--- config.mk ---
export PLATFORM = asap7
export DESIGN_NAME = logic_gate_unit
export DESIGN_NICKNAME = d
export VERILOG_FILES = /design/src/rtl/logic_gate_pkg.sv /design/src/rtl/logic_gate_unit_switch_debounce.sv /design/src/rtl/logic_gate_unit.sv
export SDC_FILE = /design/constraint.sdc
export NUM_CORES = 1
export LEC_CHECK = 0
export BUFFER_PORTS_ARGS = -buffer_cell BUFx2_ASAP7_75t_R
export CAP_MARGIN = 20
export CORE_ASPECT_RATIO = 0.9
export CORE_UTILIZATION = 50
export CORNER = BC
export CTS_CLUSTER_SIZE = 14
export DETAILED_ROUTE_END_ITERATION = 10
export PLACE_DENSITY = 0.79
export SYNTH_ARGS = -nofsm -noshare
export SYNTH_HDL_FRONTEND = slang
export SYNTH_SLANG_ARGS = --single-unit
--- constraint.sdc ---
# times in ps, capacitances in fF
create_clock -name clk -period 550 [get_ports clk]
set_input_delay 27.5 -clock clk [delete_from_list [all_inputs] [get_ports clk]]
set_output_delay 27.5 -clock clk [all_outputs]
set_load 5 [all_outputs]
--- src/rtl/logic_gate_pkg.sv ---
// Shared gate codes and evaluation helpers for the board-demo logic unit.
package logic_gate_pkg;

  localparam int unsigned MODE_W     = 3;
  localparam int unsigned MODE_COUNT = 6;

  typedef enum logic [MODE_W-1:0] {
    MODE_AND  = 3'd0,
    MODE_OR   = 3'd1,
    MODE_XOR  = 3'd2,
    MODE_NAND = 3'd3,
    MODE_NOR  = 3'd4,
    MODE_XNOR = 3'd5
  } gate_mode_e;

  function automatic logic gate_eval(gate_mode_e mode, logic a, logic b);
    logic y;
    case (mode)
      MODE_AND:  y = a & b;
      MODE_OR:   y = a | b;
      MODE_XOR:  y = a ^ b;
      MODE_NAND: y = ~(a & b);
      MODE_NOR:  y = ~(a | b);
      MODE_XNOR: y = ~(a ^ b);
      default:   y = a & b;
    endcase
    return y;
  endfunction

  // Stray codes 6-7 fall back to AND on the next advance.
  function automatic gate_mode_e nextMode(gate_mode_e mode);
    if (int'(mode) >= int'(MODE_COUNT) - 1)
      return MODE_AND;
    return gate_mode_e'(mode + 3'd1);
  endfunction

endpackage

--- src/rtl/logic_gate_unit_switch_debounce.sv ---
// Per-bit synchroniser plus counter debouncer for an asynchronous raw input.
module switch_debounce #(
  parameter int unsigned SYNC_STAGES     = 2,
  parameter int unsigned DEBOUNCE_CYCLES = 1000000
) (
  input  logic clk,
  input  logic rst,
  input  logic raw,
  output logic stable,
  output logic rise
);

  localparam int unsigned CNT_W = $clog2(DEBOUNCE_CYCLES + 1);

  logic [SYNC_STAGES-1:0] syncQ;
  logic [CNT_W-1:0]       cnt;
  logic                   level;

  assign level = syncQ[SYNC_STAGES-1];

  // Accepting at DEBOUNCE_CYCLES-1 makes the counter's next value DEBOUNCE_CYCLES on that edge.
  always_ff @(posedge clk or posedge rst) begin
    if (rst) begin
      syncQ  <= '0;
      stable <= 1'b0;
      cnt    <= '0;
      rise   <= 1'b0;
    end else begin
      syncQ <= {syncQ[SYNC_STAGES-2:0], raw};
      rise  <= 1'b0;
      if (level == stable) begin
        cnt <= '0;
      end else if (cnt == CNT_W'(DEBOUNCE_CYCLES - 1)) begin
        stable <= level;
        cnt    <= '0;
        rise   <= level;
      end else begin
        cnt <= cnt + 1'b1;
      end
    end
  end

endmodule

--- src/rtl/logic_gate_unit.sv ---
// Registered bitwise logic unit: debounced operands, push-button gate select, LED result.
module logic_gate_unit
  import logic_gate_pkg::*;
#(
  parameter int unsigned WIDTH           = 1,
  parameter int unsigned SYNC_STAGES     = 2,
  parameter int unsigned DEBOUNCE_CYCLES = 1000000
) (
  input  logic             clk,
  input  logic             rst,
  input  logic [WIDTH-1:0] A,
  input  logic [WIDTH-1:0] B,
  input  logic             btn_mode,
  input  logic             en,
  output logic [WIDTH-1:0] out_y,
  output logic [2:0]       mode,
  output logic             mode_strobe
);

  logic [WIDTH-1:0] aDb, bDb, gateY;
  logic [WIDTH-1:0] aRiseUnused, bRiseUnused;
  logic             btnStableUnused, btnRise;
  gate_mode_e       modeQ, modeNext;

  for (genvar i = 0; i < WIDTH; i++) begin : gOperand
    switch_debounce #(
      .SYNC_STAGES     (SYNC_STAGES),
      .DEBOUNCE_CYCLES (DEBOUNCE_CYCLES)
    ) uDbA (
      .clk    (clk),
      .rst    (rst),
      .raw    (A[i]),
      .stable (aDb[i]),
      .rise   (aRiseUnused[i])
    );
    switch_debounce #(
      .SYNC_STAGES     (SYNC_STAGES),
      .DEBOUNCE_CYCLES (DEBOUNCE_CYCLES)
    ) uDbB (
      .clk    (clk),
      .rst    (rst),
      .raw    (B[i]),
      .stable (bDb[i]),
      .rise   (bRiseUnused[i])
    );
  end

  switch_debounce #(
    .SYNC_STAGES     (SYNC_STAGES),
    .DEBOUNCE_CYCLES (DEBOUNCE_CYCLES)
  ) uDbBtn (
    .clk    (clk),
    .rst    (rst),
    .raw    (btn_mode),
    .stable (btnStableUnused),
    .rise   (btnRise)
  );

  always_ff @(posedge clk or posedge rst) begin
    if (rst) begin
      modeQ       <= MODE_AND;
      mode_strobe <= 1'b0;
    end else begin
      modeQ       <= modeNext;
      mode_strobe <= btnRise;
    end
  end

  always_comb begin
    modeNext = modeQ;
    if (btnRise)
      modeNext = nextMode(modeQ);
  end

  always_comb begin
    mode = modeQ;
  end

  always_comb begin
    gateY = '0;
    for (int unsigned i = 0; i < WIDTH; i++)
      gateY[i] = gate_eval(modeQ, aDb[i], bDb[i]);
  end

  // Uses the pre-edge mode, so a simultaneous mode advance takes effect one edge later.
  always_ff @(posedge clk or posedge rst) begin
    if (rst)
      out_y <= '0;
    else if (en)
      out_y <= gateY;
  end

endmodule

## Word-level counts from Yosys, hierarchy flattened

Index checks and enable logic that the tools add are counted.

- Add/subtract/negate cells: 4
- $lt $le $gt $ge: 1
- Equality and inequality tests: 11
- Muxes and demuxes: 13
- Bitwise gates (word level): 9
- Reductions and logical operators: 3

Operators with widths:

| operator | count |
|---|---|
| $mux 20 | 6 |
| $add 20x1->20 const B | 3 |
| $eq 20x20->1 const B | 3 |
| $eq 3x2->1 const B | 2 |
| $eq 3x3->1 const B | 2 |
| $mux 3 | 2 |
| $not 1->1 | 6 |
| $reduce_and 2->1 | 3 |
| $pmux 1 s5 | 1 |
| $mux 1 | 4 |
| $add 3x1->3 const B | 1 |
| $eq 1x1->1 | 3 |
| $eq 3x1->1 const B | 1 |
| $ge 3x3->1 const B | 1 |
| $and 1x1->1 | 1 |
| $or 1x1->1 | 1 |
| $xor 1x1->1 | 1 |

- Flip-flop bits (word level): 75

## Longest topological paths before layout

Gate-level depths: netlist (run 1).

- Depth in word-level cells: 4
- Gate-level depth with buffers: 6
- Mapped depth without buffers: 4

## Hierarchy

From an unflattened synthesis (run 1), not the netlist that was laid out.

- Cell total of the unflattened synthesis: 383
- Area total of the unflattened synthesis: 60.755 um^2

By module, submodules not included:

| module | times used | cells an instance | area an instance (um^2) | seq. area each (um^2) |
|---|---|---|---|---|
| switch_debounce | 3 | 117 | 18.808 | 9.098 |
| logic_gate_unit | 1 | 32 | 4.330 | 1.895 |

## Worst setup path after synthesis (run 1)

OpenSTA, ideal clock, no wires.

- Kind: register to register
- Start: reg gOperand[0].uDbA.cnt[0]
- End: reg gOperand[0].uDbA.cnt[15]
- Library setup time: 14.8 ps
- Arrival: 174.8 ps
- Setup slack: 360.4 ps
- Stages on the path, launching flop included: 7
- Buffers on the path: 2
- Clock period less this slack: 189.6 ps
- Cell sequence: DFFASRHQNx1 > OR4x1 > BUFx6f > OR3x1 > BUFx3 > OAI21x1 > OA211x2

- Longest elaborated chain between the ends: 3

RTL lines:

| element | RTL line | RTL |
|---|---|---|
| from (decl) | logic_gate_unit_switch_debounce.sv:16 | `logic [CNT_W-1:0] cnt;` |
| from (signal assigned) | logic_gate_unit_switch_debounce.sv:38 | `cnt <= cnt + 1'b1;` |
| $add 20x1->20 or $eq 20x20->1 (tied branches) | logic_gate_unit_switch_debounce.sv:38, logic_gate_unit_switch_debounce.sv:33 |  |
| $mux 20 (*) | logic_gate_unit_switch_debounce.sv:33 | `end else if (cnt == CNT_W'(DEBOUNCE_CYCLES - 1)) begin` |
| $mux 20 (*) | logic_gate_unit_switch_debounce.sv:31 | `if (level == stable) begin` |

Mark *: on every way between the ends. The rest lies on a longest branch, timed or not.
A chain may end at the register's enable or synchronous reset.

## Worst setup path after layout (run 1)

Ends and elaborated chain as after synthesis.

==> impl_metrics.tcl, run 1 <==
set metrics [dict create \
    outcome "completed" \
    tightestPinTransition_ps 128 \
    initial_utilization_pct 50.8 \
    final.setup.worst_slack_ps 331 \
    floorplan.die.width_um 13.2 \
    clock_tree_from_tritoncts "built" \
    design.final.nets 465 \
    ir_worst_vdd_v 0.00453 \
    die_area_um2 160 \
    static-leakage-power_nw 27.7 \
    grt_start_max_net_pins 76 \
    clock_tree.root_cell "BUFx4_ASAP7_75t_R" \
    ant_nets 0 \
    grt_util_all_layers_pct 7.10 \
    clk_path_buf_depth 2 \
    timing_hold_violations_final 0 \
    antennaDiodeCount 0 \
    postSynth.topFlopCell "DFFASRHQNx1_ASAP7_75t_R" \
    max_cap_violations 0 \
    multi_input_area_um2 25.2 \
    yosys_register_bits 75 \
    m2Wirelength_um 323 \
    totalPowerFinal_mw 0.307 \
    dp_slack_ps 337 \
    drt_pass1_iterations 3 \
    seq_area_frac_synth_pct 50.1 \
    totalWireLength_um 892 \
    cts-buffers-inserted 9 \
    io_pins 11 \
    cp.required_ps 584 \
    clkSinkCount 75 \
    dp_hpwl_um 605 \
    fmax_ghz 4.56 \
    area_share_of_the_largest_cell_type_after_synthesis_pct 50.1 \
    seqCellArea_um2 28.4 \
    netlist_area_um2 56.8 \
    drt_iter0_markers 102 \
    avgSynthCellArea_um2 0.155 \
    vias_per_cell 6.89 \
    cts.repair.resized 0 \
    m4WireLength_um 88 \
    setup_viol 0 \
    final_period_minus_worst_setup_slack_ps 219 \
    critPathKind "flop to flop" \
    grt_first_pass_wirelength_um 1510 \
    routed-via-count 3709 \
    htreeDepth 3 \
    fillerInstances 536 \
    leading_post_synthesis_cells_by_cell_area "DFFASRHQNx1_ASAP7_75t_R 50%, AND3x1_ASAP7_75t_R 5.7%, OR4x1_ASAP7_75t_R 4.5%" \
    final_cell_mix "75 x DFFASRHQNx1_ASAP7_75t_R, 75 x TIEHIx1_ASAP7_75t_R, 43 x INVx1_ASAP7_75t_R, 37 x AND3x1_ASAP7_75t_R, 25 x OR4x1_ASAP7_75t_R" \
    dr_wl_m3_um 467 \
    rsz0062_at_grt "no" \
    cp_max_fo 13 \
    synth_area_leader_cell "DFFASRHQNx1_ASAP7_75t_R" \
    fin_cells 538 \
    gp_routability_congestion 0.552 \
    relative_slew_slack_pct 59.9 \
    hp-class "input port to asynchronous set/reset pin" \
    num_rows 37 \
    final_core_util_pct 58.1 \
    postPlaceCellArea_um2 61.7 \
    post-route-cell-area_um2 64.9 \
    global_route_overflow 0 \
    fin_crit_sh_pct 39.9 \
    path_clk_slew_ps 17 \
    setup.worst_path.end_class "flop" \
    first_global_vias 3342 \
    netlist_instances 366 \
    hold_ws_ps 2.04 \
    ys_warn_count 1 \
    core_region_area_um2 112 \
    wire_per_inst_um 1.66 \
    worst_skew_pair_later_pin_latency_ps 48 \
    finalSetupTns_ps 0 \
    count_of_buffers_added_by_post_cts_timing_repair_for_setup 0 \
    port-buffer-count 10 \
    drv_slew 0 \
    die_height_um 12.1 \
    detail_route.drc_violations 0 \
    startpoint_type "flop" \
    drive_above_1_share_pct 22.0 \
    area_growth_syn_to_layout_pct 14.2 \
    async_reset_ff_share_pct 100 \
    timing.clock.skew_ps 3.55 \
    power_per_cell_area_nw_per_um2 4730 \
    dp_cells 510 \
    cp.arrival_ps 253 \
    post_synth_num_cell_types 31 \
]
==> state kept, by name, indices dropped and copies added (netlist names) <==
register and count:
uDbBtn.rise 1, uDbBtn.syncQ 2, gOperand.uDbA.stable 1, gOperand.uDbB.stable 1
gOperand.uDbA.syncQ 2, gOperand.uDbA.cnt 20, uDbBtn.cnt 20, gOperand.uDbB.cnt 20
mode 3, gOperand.uDbB.syncQ 2, mode_strobe 1, uDbBtn.stable 1
out_y 1
==> per-layer routing <==
metal  GRT usage [%]  vias up  share of wire (%)
M6                 0        0                  0
M7                 0        -                  0
M4              2.69       12                9.9
M3              14.8      224                 52
M2              15.8     2084                 36
M1                 -     1389                  -
M5              1.46        0                1.3
==> logic make-up after synthesis <==
logic type | share of synthesized area [%]
buf+inv | 5.52
simple gates | 26.8
fa+ha+maj | 0.231
other cells | 0.0770
compound gates | 13.1
flops | 50.1
xor+xnor | 4.24
==> synth_stat cells (3+ instances only) <==
library cell / number
AND4x1_ASAP7_75t_R: 8
AO21x1_ASAP7_75t_R: 12
AND2x2_ASAP7_75t_R: 11
NAND2x1_ASAP7_75t_R: 23
OR2x2_ASAP7_75t_R: 9
DFFASRHQNx1_ASAP7_75t_R: 75
NOR3x1_ASAP7_75t_R: 7
OA211x2_ASAP7_75t_R: 11
AO31x2_ASAP7_75t_R: 8
OR4x1_ASAP7_75t_R: 25
AOI21x1_ASAP7_75t_R: 3
INVx1_ASAP7_75t_R: 44
OR5x1_ASAP7_75t_R: 6
AND3x1_ASAP7_75t_R: 37
OAI21x1_ASAP7_75t_R: 18
NOR2x1_ASAP7_75t_R: 7
XOR2x2_ASAP7_75t_R: 8
BUFx2_ASAP7_75t_R: 9
BUFx3_ASAP7_75t_R: 3
XNOR2x2_ASAP7_75t_R: 7
OR3x1_ASAP7_75t_R: 21
==> area by class of cell <==
cell class / instances / share of cell area, %
Sequential cell: 75 / 43.8
Multi-Input combinational cell: 232 / 38.8
Tie cell: 75 / 5.06
Tap cell: 74 / 3.33
Inverter: 44 / 2.99
Clock buffer: 14 / 2.88
Timing Repair Buffer: 22 / 2.86
Clock inverter: 2 / 0.247
==> worst max-delay path: stages, from the launching register on <==
cell and delay, ps:
DFFASRHQNx1_ASAP7_75t_R 55, OR4x1_ASAP7_75t_R 51, OR3x1_ASAP7_75t_R 57, OAI21x1_ASAP7_75t_R 18
OA211x2_ASAP7_75t_R 22
==> path summary, 6_finish.rpt <==
kind                                                start                         to  slack, ps  cells past startpoint
min in group clk                                       en                      out_y          8                      4
worst max-delay path              gOperand[0].uDbA.cnt[0]   gOperand[0].uDbA.cnt[15]        331                      4
worst min register to register  gOperand[0].uDbB.syncQ[0]  gOperand[0].uDbB.syncQ[1]         31                      1
worst max register to register    gOperand[0].uDbA.cnt[0]   gOperand[0].uDbA.cnt[15]        331                      4
worst min-delay path                                  rst  gOperand[0].uDbB.syncQ[0]          2                      2
max in group asynchronous                             rst   gOperand[0].uDbA.cnt[13]        485                      3
==> report_power, final <==
group / total, mW / leakage (nW) / internal (mW) / switching (mW)
Clock: 0.161 / 1.68 / 0.0880 / 0.0725
Combinational: 0.0218 / 18.4 / 0.00789 / 0.0139
Sequential: 0.124 / 7.64 / 0.121 / 0.00354
==> timing repair <==
action / in CTS / in global routing
endpoints found under the hold margin: 4 / 3
hold buffers: 8 / 3
setup endpoints to repair: 0 / 0
(Power assumes the default switching activity.)
==> run 2: changes to the inputs <==
==> constraint.sdc (replaced) <==
# times in ps, capacitances in fF
create_clock -name clk -period 215 [get_ports clk]
set_input_delay 10.75 -clock clk [delete_from_list [all_inputs] [get_ports clk]]
set_output_delay 10.75 -clock clk [all_outputs]
set_load 5 [all_outputs]
==> run 2 against run 1 <==
  * Global-route usage about the same
  * Highest routed layer unchanged
  * Largest cell class unchanged
  * Combinational power increased to 2.9 times the previous value
  * Design area increased by 2.3%
  * Non-clock buffer count increased by 21
  * Critical path type unchanged
  * Sequential share of layout area decreased by 0.98 points
  * Largest power group unchanged
  * Clock skew decreased by 1.2 ps
  * Clock-buffer cell count increased by 1
==> impl_metrics.tcl, run 2 (synthesis gave the netlist of run 1 again) <==
set metrics [dict create \
    clock_tree_from_tritoncts "built" \
    initial_utilization_pct 50.8 \
    timing.clock.skew_ps 2.38 \
    outcome "completed" \
    min_path_cells 5 \
    clock_tree.root_cell "BUFx4_ASAP7_75t_R" \
    area_growth_syn_to_layout_pct 16.8 \
    setup_viol 0 \
    worstHoldStart "en" \
    vias_per_cell 6.77 \
    totalPowerFinal_mw 0.775 \
    dp_slack_ps 17.9 \
    max_cap_violations 0 \
    critPathKind "flop to flop" \
    core_region_area_um2 112 \
    timing_hold_violations_final 0 \
    drv_slew 0 \
    final_period_minus_worst_setup_slack_ps 202 \
    static-leakage-power_nw 29.7 \
    clkSinkCount 75 \
    power_per_cell_area_nw_per_um2 11700 \
    worstRegToRegCells 4 \
    io_pins 11 \
    rsz0062_at_grt "no" \
    cts.repair.resized 0 \
    dp_hpwl_um 631 \
    wire_per_inst_um 1.60 \
    setup.worst_path.end_class "flop" \
    detail_route.drc_violations 0 \
    antennaDiodeCount 0 \
    worst_skew_pair_later_pin_latency_ps 46 \
    finalSetupTns_ps 0 \
    cts-buffers-inserted 9 \
    clk_path_buf_depth 2 \
    cp.required_ps 257 \
    grt_start_max_net_pins 47 \
    final_cell_mix "75 x DFFASRHQNx1_ASAP7_75t_R, 75 x TIEHIx1_ASAP7_75t_R, 43 x INVx1_ASAP7_75t_R, 37 x AND3x1_ASAP7_75t_R, 29 x BUFx2_ASAP7_75t_R" \
    startpoint_type "flop" \
    cp_max_fo 10 \
    htreeDepth 3 \
    totalWireLength_um 892 \
    worst_r2r_endpoint "gOperand[0].uDbA.cnt[16]" \
    die_area_um2 160 \
    num_rows 37 \
    fmax_ghz 4.96 \
    design.final.nets 486 \
    ff2ff_setup_slack_ps 13 \
    routed-via-count 3776 \
    worst_r2r_startpoint "gOperand[0].uDbA.cnt[2]" \
    count_of_buffers_added_by_post_cts_timing_repair_for_setup 0 \
    fin_crit_sh_pct 93.8 \
    first_global_vias 3493 \
    ir_worst_vdd_v 0.00800 \
    hp-class "input port to flop" \
    die_height_um 12.1 \
    port-buffer-count 10 \
    grt_first_pass_wirelength_um 1520 \
    drt_iter0_markers 111 \
    registers_with_the_highest_flip_flop_counts "gOperand.uDbA.cnt: 20 flops, gOperand.uDbB.cnt: 20 flops, uDbBtn.cnt: 20 flops" \
    drive_above_1_share_pct 25.2 \
    tightestPinTransition_ps 103 \
    final.setup.worst_slack_ps 13.3 \
    global_route_overflow 0 \
    grt_util_all_layers_pct 7.11 \
    floorplan.die.width_um 13.2 \
    gp_routability_congestion 0.536 \
    whs_endpoint "out_y" \
    path_clk_slew_ps 17 \
    fillerInstances 565 \
    drt_pass1_iterations 3 \
    cp.arrival_ps 244 \
    ant_nets 0 \
    relative_slew_slack_pct 67.8 \
]
==> run 2: area by class of cell <==
class	instances	area (um^2)	share of cell area (%)
Clock buffer	15	1.94	2.92
Inverter	44	1.94	2.92
Multi-Input combinational cell	232	25.2	37.9
Sequential cell	75	28.4	42.9
Tap cell	74	2.16	3.25
Tie cell	75	3.28	4.95
Timing Repair Buffer	43	3.43	5.16
==> run 2: stage by stage <==
stage / utilization, % / area (um^2) / hold WS, ps / cells
5_1_grt: 59.4 / 66.3 / 2.50 / 558
4_1_cts: 59.4 / 66.3 / 3.12 / 558
2_1_floorplan: - / 60.0 / 0.778 / 440
6_report: 59.4 / 66.3 / 4.52 / 558
3_3_place_gp: 56.6 / 63.2 / 11.8 / 526
3_5_place_dp: 56.6 / 63.2 / 11.9 / 526
==> run 2: critical path, stage by stage (launching register included) <==
cell and delay [ps]:
DFFASRHQNx1_ASAP7_75t_R 51, OR4x1_ASAP7_75t_R 51, OR3x2_ASAP7_75t_R 38, OA31x2_ASAP7_75t_R 25, OA211x2_ASAP7_75t_R 31
==> run 2: worst max path at each step <==
stage               depth (start not counted)                        to  slack (ps)               startpoint
floorplan                                   6  gOperand[0].uDbA.cnt[15]          25  gOperand[0].uDbA.cnt[0]
global placement                            4  gOperand[0].uDbA.cnt[14]          22  gOperand[0].uDbA.cnt[2]
detailed placement                          4  gOperand[0].uDbA.cnt[16]          18  gOperand[0].uDbA.cnt[2]
CTS                                         4  gOperand[0].uDbA.cnt[16]          15  gOperand[0].uDbA.cnt[2]
global route                                4  gOperand[0].uDbA.cnt[14]          11  gOperand[0].uDbA.cnt[2]
finish                                      4  gOperand[0].uDbA.cnt[16]          13  gOperand[0].uDbA.cnt[2]
==> run 2: per-layer routing <==
| layer | wire [um] | vias to the layer above | part of all wire [%] | GRT usage, % |
|---|---|---|---|---|
| M3 | 471 | 168 | 53 | 15.1 |
| M7 | 0 | - | 0 | 0 |
| M1 | - | 1430 | - | - |
| M5 | 8 | 0 | 0.90 | 1.15 |
| M2 | 343 | 2168 | 38 | 15.9 |
| M6 | 0 | 0 | 0 | 0 |
| M4 | 68 | 10 | 7.6 | 2.54 |
==> run 2: power breakdown <==
group          leakage [nW]  switching (mW)  internal, mW  total (mW)
clock                  1.61           0.170         0.226       0.395
combinational          20.5          0.0397        0.0239      0.0636
sequential             7.64         0.00624         0.310       0.316
total                  29.7           0.216         0.559       0.775
==> run 2: timing repair <==
action                                  in CTS  in global routing
hold buffers                                17                  0
endpoints found under the hold margin       33                  0
endpoints found under the setup margin       0                  0
==> run 3: changes to the inputs <==
--- a/config.mk
+++ b/config.mk
@@ -8,11 +8,12 @@
 export BUFFER_PORTS_ARGS = -buffer_cell BUFx2_ASAP7_75t_R
 export CAP_MARGIN = 20
 export CORE_ASPECT_RATIO = 0.9
+export CORE_MARGIN = 1.2
 export CORE_UTILIZATION = 50
 export CORNER = BC
 export CTS_CLUSTER_SIZE = 14
 export DETAILED_ROUTE_END_ITERATION = 10
-export PLACE_DENSITY = 0.79
+export PLACE_DENSITY = 0.68
 export SYNTH_ARGS = -nofsm -noshare
 export SYNTH_HDL_FRONTEND = slang
 export SYNTH_SLANG_ARGS = --single-unit
==> run 3 against run 2 <==
  * Via count decreased by 1.7%
  * Sequential power about the same
  * Worst hold slack got worse by 1.8 ps
  * Routed wire length increased by 4.6%
  * Design area about the same
  * Sequential cell count unchanged
  * Global-route usage increased by 0.11 points
  * Non-clock buffer count decreased by 1
  * Clock-buffer cell count decreased by 1
  * Sequential share of layout area about the same
  * Final cell count decreased by 0.36%
  * Power increased by 3.7%
==> impl_metrics.tcl, run 3 (synthesis gave the netlist of run 1 again) <==
set metrics [dict create \
    outcome "completed" \
    drt_pass1_iterations 2 \
    post-route-cell-area_um2 66.4 \
    clk_path_buf_depth 2 \
    die_area_um2 171 \
    die_height_um 12.5 \
    registers_with_the_highest_flip_flop_counts "gOperand.uDbA.cnt: 20 flops, gOperand.uDbB.cnt: 20 flops, uDbBtn.cnt: 20 flops" \
    cp.required_ps 249 \
    worst_r2r_startpoint "gOperand[0].uDbB.cnt[2]" \
    dp_hpwl_um 644 \
    static-leakage-power_nw 29.6 \
    cts-buffers-inserted 9 \
    drv_slew 0 \
    hp-class "input port to asynchronous set/reset pin" \
    timing.critical_path.from "gOperand[0].uDbB.cnt[2]" \
    rsz0062_at_grt "no" \
    global_route_overflow 0 \
    ff2ff_setup_slack_ps 9 \
    design.final.nets 485 \
    grt_util_all_layers_pct 7.22 \
    clock_tree.root_cell "BUFx4_ASAP7_75t_R" \
    htreeDepth 3 \
    critPathKind "flop to flop" \
    floorplan.die.width_um 13.6 \
    fin_crit_sh_pct 96.0 \
    clkSinkCount 75 \
    final_period_minus_worst_setup_slack_ps 206 \
    area_growth_syn_to_layout_pct 16.9 \
    clock_tree_from_tritoncts "built" \
    vias_per_cell 6.68 \
    worst_r2r_endpoint "gOperand[0].uDbB.cnt[15]" \
    cp.arrival_ps 240 \
    tightestPinTransition_ps 89.9 \
    initial_utilization_pct 52.3 \
    grt_start_max_net_pins 56 \
    gp_routability_congestion 0.506 \
    final_cell_mix "75 x DFFASRHQNx1_ASAP7_75t_R, 75 x TIEHIx1_ASAP7_75t_R, 43 x INVx1_ASAP7_75t_R, 37 x AND3x1_ASAP7_75t_R, 29 x BUFx2_ASAP7_75t_R" \
    grt_first_pass_wirelength_um 1590 \
    worst_setup_path_endpoint "gOperand[0].uDbB.cnt[15]" \
    fmax_ghz 4.85 \
    core_region_area_um2 109 \
    finalSetupTns_ps 0 \
    io_pins 11 \
    ant_nets 0 \
    detail_route.drc_violations 0 \
    drt_iter0_markers 46 \
    setup_viol 0 \
    postPlaceCellArea_um2 62.8 \
    startpoint_type "flop" \
    dp_cells 521 \
    totalWireLength_um 933 \
    path_clk_slew_ps 19 \
    worst_skew_pair_later_pin_latency_ps 48 \
    worstRegToRegCells 4 \
    antennaDiodeCount 0 \
    wire_per_inst_um 1.68 \
    setup.worst_path.end_class "flop" \
    routed-via-count 3713 \
    relative_slew_slack_pct 71.9 \
    max_cap_violations 0 \
    count_of_buffers_added_by_post_cts_timing_repair_for_setup 0 \
    first_global_vias 3503 \
    fin_cells 556 \
    cp_max_fo 13 \
    timing_hold_violations_final 0 \
    ir_worst_vdd_v 0.00670 \
    port-buffer-count 10 \
    timing.clock.skew_ps 3.36 \
    power_per_cell_area_nw_per_um2 12100 \
    drive_above_1_share_pct 25.4 \
    hold_ws_ps 2.70 \
    num_rows 36 \
]
run 3: changes by cell type in the layout (fill, tap and decap cells not counted):
| cell | change |
|---|---|
| INVx3_ASAP7_75t_R | +2 |
| BUFx3_ASAP7_75t_R | -3 |
| BUFx8_ASAP7_75t_R | +1 |
| OR3x2_ASAP7_75t_R | +1 |
| OR3x1_ASAP7_75t_R | -1 |
run 3: worst min path at each step:
stage / end / cells after the start / slack, ps
final: gOperand[0].uDbA.cnt[4] / 5 / 3
after CTS: gOperand[0].uDbA.cnt[4] / 5 / 0.2
after floorplan: gOperand[0].uDbA.syncQ[0] / 0 / 0.8
after global placement: uDbBtn.syncQ[0] / 1 / 12
after global routing: gOperand[0].uDbA.cnt[4] / 5 / 2
after detailed placement: uDbBtn.syncQ[0] / 1 / 12
run 3: area by class of cell:
type                    count  area, um^2
clock buffers              14        1.97
fillers                   584        42.3
multi-input cells         232        25.2
repair buffers             42        3.31
inverters                  44        1.94
well taps                  72        2.10
flip-flops and latches     75        28.4
clock inverters             2       0.146
tie cells                  75        3.28
run 3: per-layer routing:
layer	up-vias	track usage [%]	routed length [um]	part of all wire, %
M2	2141	16.7	388	42
M1	1429	-	-	-
M4	14	2.01	53	5.7
M3	129	14.8	479	51
M6	0	0	0	0
M7	-	0	0	0
M5	0	1.78	10	1.1
run 3: what timing repair did:
action / in CTS / in global routing
setup endpoints to repair: 0 / 1
hold endpoints to repair: 24 / 0
hold buffers: 19 / 0
gates resized for setup: 0 / 1
run 3: power by group:
group	internal, mW	switching [mW]
sequential	0.309	0.00662
clock	0.240	0.184
combinational	0.0244	0.0395
total	0.573	0.231
run 3: critical path: stages, from the launching register on:
cell                     delay, ps
DFFASRHQNx1_ASAP7_75t_R         51
OR4x1_ASAP7_75t_R               44
OR3x1_ASAP7_75t_R               54
OAI21x1_ASAP7_75t_R             18
OA211x2_ASAP7_75t_R             22
run 3: through the flow:
| step | setup slack (ps) | power, mW | util, % |
|---|---|---|---|
| final | 8.65 | 0.804 | 61.1 |
| after floorplan | 25.4 | 0.370 | - |
| after CTS | 7.05 | 0.807 | 61.1 |
| after global routing | 3.66 | 0.827 | 61.1 |
| after global placement | 13.5 | 0.380 | 57.8 |
| after detailed placement | 10.6 | 0.381 | 57.8 |
